File: config.mk
export PLATFORM = asap7
export DESIGN_NAME = serial_full_adder_flat
export DESIGN_NICKNAME = d
export VERILOG_FILES = /design/src/rtl/serial_full_adder_if.sv /design/src/rtl/serial_full_adder.sv /design/src/flat_wrapper.sv
export SDC_FILE = /design/constraint.sdc
export NUM_CORES = 1
export LEC_CHECK = 0
export BUFFER_PORTS_ARGS = -buffer_cell BUFx4_ASAP7_75t_R
export CAP_MARGIN = 30
export CORE_MARGIN = 1
export CORE_UTILIZATION = 37
export CORNER = BC
export DETAILED_ROUTE_END_ITERATION = 6
export SLEW_MARGIN = 20
export SYNTH_ARGS = -nofsm -noshare
export SYNTH_HDL_FRONTEND = slang
export SYNTH_SLANG_ARGS = --single-unit
File: constraint.sdc
# times in ps, capacitances in fF
create_clock -name clk -period 193 [get_ports clk]
set_clock_uncertainty 5 [all_clocks]
set_input_delay 19.3 -clock clk [delete_from_list [all_inputs] [get_ports clk]]
set_output_delay 19.3 -clock clk [all_outputs]
set_load 1 [all_outputs]
File: src/rtl/serial_full_adder_if.sv
`default_nettype none
// ============================================================================
// Module      : serial_full_adder_if
// Description : Operand/result bundle for the bit-serial adder. The
//               requester drives start/a/b/cin and reads back the
//               busy/done/sum/cout status.
// Ports       : (interface signals)
//                  start  request to begin an addition
//                  a, b   WIDTH-bit operands
//                  cin    carry-in
//                  busy   adder is shifting
//                  done   one-cycle completion pulse
//                  sum    WIDTH-bit registered result
//                  cout   registered carry-out
//               modport master : requester side
//               modport slave  : adder side
// Revision    : 1.0 - initial release
// ============================================================================
interface serial_full_adder_if #(
   parameter int WIDTH = 8
);
   logic             start;
   logic [WIDTH-1:0] a;
   logic [WIDTH-1:0] b;
   logic             cin;
   logic             busy;
   logic             done;
   logic [WIDTH-1:0] sum;
   logic             cout;

   modport master (
      output start, a, b, cin,
      input  busy, done, sum, cout
   );

   modport slave (
      input  start, a, b, cin,
      output busy, done, sum, cout
   );
endinterface
`default_nettype wire

File: src/rtl/serial_full_adder.sv
`default_nettype none
// ============================================================================
// Module      : serial_full_adder
// Description : Bit-serial WIDTH-bit adder. One full-adder cell is evaluated
//               per clock, LSB first, with a registered carry. The result is
//               loaded into the output registers on the completing edge only,
//               so sum/cout hold the previous result during an operation.
// Ports       : clk    rising-edge clock
//               rst_n  asynchronous active-low reset
//               bus    serial_full_adder_if.slave
//                        in : start, a, b, cin
//                        out: busy, done, sum, cout
// Parameters  : WIDTH  operand/sum width, 1..32 (must match bus WIDTH)
// Revision    : 1.0 - initial release
// ============================================================================
module serial_full_adder #(
   parameter int WIDTH = 8
) (
   input  logic                 clk,
   input  logic                 rst_n,
   serial_full_adder_if.slave   bus
);

   // Counter is one bit wider than clog2 so WIDTH=1 still gets a 1-bit counter.
   localparam int              c_CW   = $clog2(WIDTH) + 1;
   localparam logic [c_CW-1:0] c_LAST = c_CW'(WIDTH - 1);

   localparam logic [1:0] c_ST_IDLE  = 2'd0;
   localparam logic [1:0] c_ST_SHIFT = 2'd1;
   localparam logic [1:0] c_ST_DONE  = 2'd2;

   logic [1:0]       r_state;
   logic [WIDTH-1:0] r_a_sr;
   logic [WIDTH-1:0] r_b_sr;
   logic [WIDTH-1:0] r_sum_sr;
   logic             r_carry;
   logic [c_CW-1:0]  r_count;
   logic [WIDTH-1:0] r_sum;
   logic             r_cout;

   logic             w_s;
   logic             w_c_next;
   logic [WIDTH-1:0] w_sum_next;

   // Single full-adder cell operating on the current LSBs.
   assign w_s      = r_a_sr[0] ^ r_b_sr[0] ^ r_carry;
   assign w_c_next = (r_a_sr[0] & r_b_sr[0]) |
                     (r_a_sr[0] & r_carry)   |
                     (r_b_sr[0] & r_carry);

   // New sum bit enters at the MSB; after WIDTH shifts the first bit computed
   // has walked down to bit 0. Written as shift/OR so WIDTH=1 needs no slice.
   assign w_sum_next = (r_sum_sr >> 1) | (WIDTH'(w_s) << (WIDTH - 1));

   always_ff @(posedge clk or negedge rst_n) begin
      if (!rst_n) begin
         r_state  <= c_ST_IDLE;
         r_a_sr   <= '0;
         r_b_sr   <= '0;
         r_sum_sr <= '0;
         r_carry  <= 1'b0;
         r_count  <= '0;
         r_sum    <= '0;
         r_cout   <= 1'b0;
      end else begin
         case (r_state)
            c_ST_IDLE: begin
               if (bus.start) begin
                  r_a_sr   <= bus.a;
                  r_b_sr   <= bus.b;
                  r_carry  <= bus.cin;
                  r_count  <= '0;
                  r_sum_sr <= '0;
                  r_state  <= c_ST_SHIFT;
               end
            end
            c_ST_SHIFT: begin
               r_a_sr   <= r_a_sr >> 1;
               r_b_sr   <= r_b_sr >> 1;
               r_sum_sr <= w_sum_next;
               r_carry  <= w_c_next;
               r_count  <= r_count + 1'b1;
               if (r_count == c_LAST) begin
                  r_sum   <= w_sum_next;
                  r_cout  <= w_c_next;
                  r_state <= c_ST_DONE;
               end
            end
            c_ST_DONE: begin
               r_state <= c_ST_IDLE;
            end
            default: begin
               r_state <= c_ST_IDLE;
            end
         endcase
      end
   end

   // Status flags decode the state register directly, so they stay glitch-free
   // and have no path from the request inputs.
   assign bus.busy = (r_state == c_ST_SHIFT);
   assign bus.done = (r_state == c_ST_DONE);
   assign bus.sum  = r_sum;
   assign bus.cout = r_cout;

endmodule
`default_nettype wire

File: src/flat_wrapper.sv
// flat-port wrapper written by rule: the top's interface ports become plain ports
module serial_full_adder_flat 
#(
   parameter int WIDTH = 8
)
  (clk, rst_n, bus_start, bus_a, bus_b, bus_cin, bus_busy, bus_done, bus_sum, bus_cout);
  serial_full_adder_if #(.WIDTH(WIDTH)) bus_i ();
  input  logic clk;
  input  logic rst_n;
  input wire logic [$bits(bus_i.start)-1:0] bus_start;
  input wire logic [$bits(bus_i.a)-1:0] bus_a;
  input wire logic [$bits(bus_i.b)-1:0] bus_b;
  input wire logic [$bits(bus_i.cin)-1:0] bus_cin;
  output wire logic [$bits(bus_i.busy)-1:0] bus_busy;
  output wire logic [$bits(bus_i.done)-1:0] bus_done;
  output wire logic [$bits(bus_i.sum)-1:0] bus_sum;
  output wire logic [$bits(bus_i.cout)-1:0] bus_cout;
  assign bus_i.start = bus_start;
  assign bus_i.a = bus_a;
  assign bus_i.b = bus_b;
  assign bus_i.cin = bus_cin;
  assign bus_busy = bus_i.busy;
  assign bus_done = bus_i.done;
  assign bus_sum = bus_i.sum;
  assign bus_cout = bus_i.cout;
  serial_full_adder #(.WIDTH(WIDTH)) u_core (.clk(clk), .rst_n(rst_n), .bus(bus_i));
endmodule
==> metrics <==
outcome=completed; minimum clock period=between 150 and 200 ps; share of the synthesized area in the top cell type=between 50 and 60%; Avg WL per Cell=approximately 1.5 um; largest net degree at the start of global routing=37; DRC errors left=0; worst slew pin tran=about 120 ps; M2 Wirelength=189 um; root buffer cell=BUFx2; Cell Int Power=1119 uW; TritonCTS Buffers=5; Core Footprint=about 72 sq um; H-tree levels=2; M4 WL=around 33 um; largest area contributor in the netlist=DFFASRHQNx1; initial drt markers=14; Sw Ratio=between 30% and 40%; WP data required=169 ps; most common cell in the netlist=DFFASRHQNx1; fmax=~5.4 GHz; WP data arrival=approximately 160 ps; clock share of power=between 10% and 20%; Max Cap Viol=0; combinational power share=between 50% and 60%; Die Y=about 11 um; Post-synth top cells=39 x DFFASRHQNx1, 32 x INVx1, 24 x AOI21x1, 17 x OR3x1, 15 x OA211x2; site row count=31; Mapped Area=approximately 28 sq um; pwr dens=between 40000 and 50000 nW/um^2; n_diodes=0; Die ar.=114.3 sq um; Hold Violations, Final=0; Max clock buf depth=2; M3 WL=221 um; Yosys warnings=1; RSZ-0062 raised after global routing=false; Vias=~1900; sequential share of the synthesized area=between 50% and 60%; Place WS=3.440 ps; fin. max-slew vios=0; P_sw=634.0 uW; Synth Area per Inst=0.1553 sq um; largest cells by area after synthesis=DFFASRHQNx1 53%, AOI21x1 10%, OA211x2 6.3%; async set or reset register ratio after synthesis=100.0%; clk slew on worst S/H paths=between 20 and 30 ps; Nets=between 200 and 300; worst setup margin=about 8.7 ps; setup violators final=0; worst skew pair latency=39 ps; post-route ant nets=0; TritonCTS clock tree=done; critical path fanouts, max=17; # IOs=31; vias in the first global route=approximately 1800; sequential group share of total power=a little over a third; Primary FF master, synth=DFFASRHQNx1; Setup TNS=0 ps; element type at the critical path start=flop; Setup crit end kind=output port; Area growth, synth to finish=27.18%; worst r2r path cells=4; static leakage=between 0.015 and 0.02 uW; die width=10.69 um; post-synthesis cell count=180; VDD IR-drop max=between 10 and 15 mV; GRT Util Overall=between 5 and 6%; worst hold path type=in2async; DRT Pass-1 Iters=2; first-pass GRT wire length=between 800 and 900 um; WS Path Type=reg2out; share of cells above drive strength 1=between 30 and 40%; DP HPWL=328.1 um; Initial Util=between 30% and 40%; final wirelength=470 um; Synth cell types=25; routed vias/inst=between 5 and 6; Slew Limit Headroom=between 60% and 70%; Tcrit/Tclk final=95.49%; total grt overflow=0; input/output buffers=30; clk sinks=39; gpl congestion=roughly 0.53; number of synthesized register bits=39
## layer usage
layer | global-route usage (%) | vias to the layer above | part of all wire (%)
M2 | 12.89 | 1047 | 40
M5 | 2.738 | 0 | 5.3
M6 | 0 | 0 | 0
M4 | 1.767 | 24 | 7.0
M3 | 10.31 | 87 | 47
M7 | 0 | - | 0
M1 | - | 715 | -
## sequential cells by signal, summed over array words and instances (netlist names)
| register | flops |
|---|---|
| u_core.bus.cout | 1 |
| u_core.r_a_sr | 8 |
| u_core.bus.sum | 8 |
| u_core.r_sum_sr | 7 |
| u_core.r_count | 4 |
| u_core.r_state | 2 |
| u_core.r_b_sr | 8 |
| u_core.r_carry | 1 |
## worst paths after layout
path	from	endpoint	slack, ps
setup / recovery	u_core.r_state[1]	bus_busy	9
hold / removal	rst_n	u_core.r_b_sr[1]	4
setup reg to reg	u_core.r_state[0]	u_core.r_count[3]	11
hold reg to reg	u_core.r_b_sr[2]	u_core.r_b_sr[2]	34
max in group asynchronous	rst_n	u_core.r_a_sr[2]	111
min in group clk	bus_a[3]	u_core.r_a_sr[3]	4
## metrics by stage
| step | utilization, % | power, uW | instance area [sq um] | hold slack, ps | cells |
|---|---|---|---|---|---|
| detailed placement | 46.73 | 1526 | 33.80 | 29.85 | 306 |
| CTS | 48.83 | 1763 | 35.31 | 0.7173 | 320 |
| global placement | 46.73 | 1521 | 33.80 | 28.25 | 306 |
| global route | 49.15 | 1824 | 35.55 | 1.689 | 323 |
| floorplan | - | 1391 | 29.61 | -2.604 | 218 |
| finish | 49.15 | 1753 | 35.55 | 3.672 | 323 |
## layout by cell type (no fill, tap or decap), types with 2 or more instances in the layout
master | synthesis | final
BUFx4 | 0 | 30
BUFx2 | 5 | 13
OA211x2 | 15 | 15
BUFx3 | 3 | 8
INVx1 | 32 | 32
OAI22x1 | 8 | 8
DFFASRHQNx1 | 39 | 39
TIEHIx1 | 1 | 39
AO21x1 | 4 | 4
AND3x1 | 2 | 2
AND2x2 | 11 | 11
OR3x1 | 17 | 17
OA21x2 | 3 | 3
AO22x1 | 3 | 3
BUFx12 | 0 | 3
AOI21x1 | 24 | 24
INVx2 | 2 | 2
## layout make-up
cell class / instances / area (sq um)
fill: 407 / 36.77
timing repair buffer: 46 / 4.345
tie: 39 / 1.706
multi-input combinational: 93 / 10.15
inverter: 36 / 1.691
tap: 62 / 1.808
clock buffer: 8 / 1.064
sequential: 39 / 14.78
## worst max-delay path: stages (launching register included)
cell         delay (ps)
DFFASRHQNx1          50
BUFx3                21
NAND2x2              14
INVx5                11
BUFx4                22
## cell families (layout without fill, tap and decap cells)
group	Yosys count	in the layout	synth area share [%]
flops	39	39	52.90
simple gates	34	34	10.90
other cells	1	39	0.1565
compound gates	58	58	24.62
fa+ha+maj	1	1	0.7303
buf+inv	47	90	10.69
## power groups by stage
stage,sequential [uW],combinational (uW),clock (uW)
floorplan,634,757,0
global placement,643,878,0
detailed placement,642,883,0
CTS,632,888,244
global route,641,932,252
finish,630,883,240
## timing repair
action,4_1_cts,5_1_grt
gates cloned,0,0
hold endpoints to repair,41,2
setup buffers,0,1
endpoints found under the setup margin,1,1
resized for setup,1,0
hold buffers,6,2
Note: power is estimated with default switching activity, not from simulation.
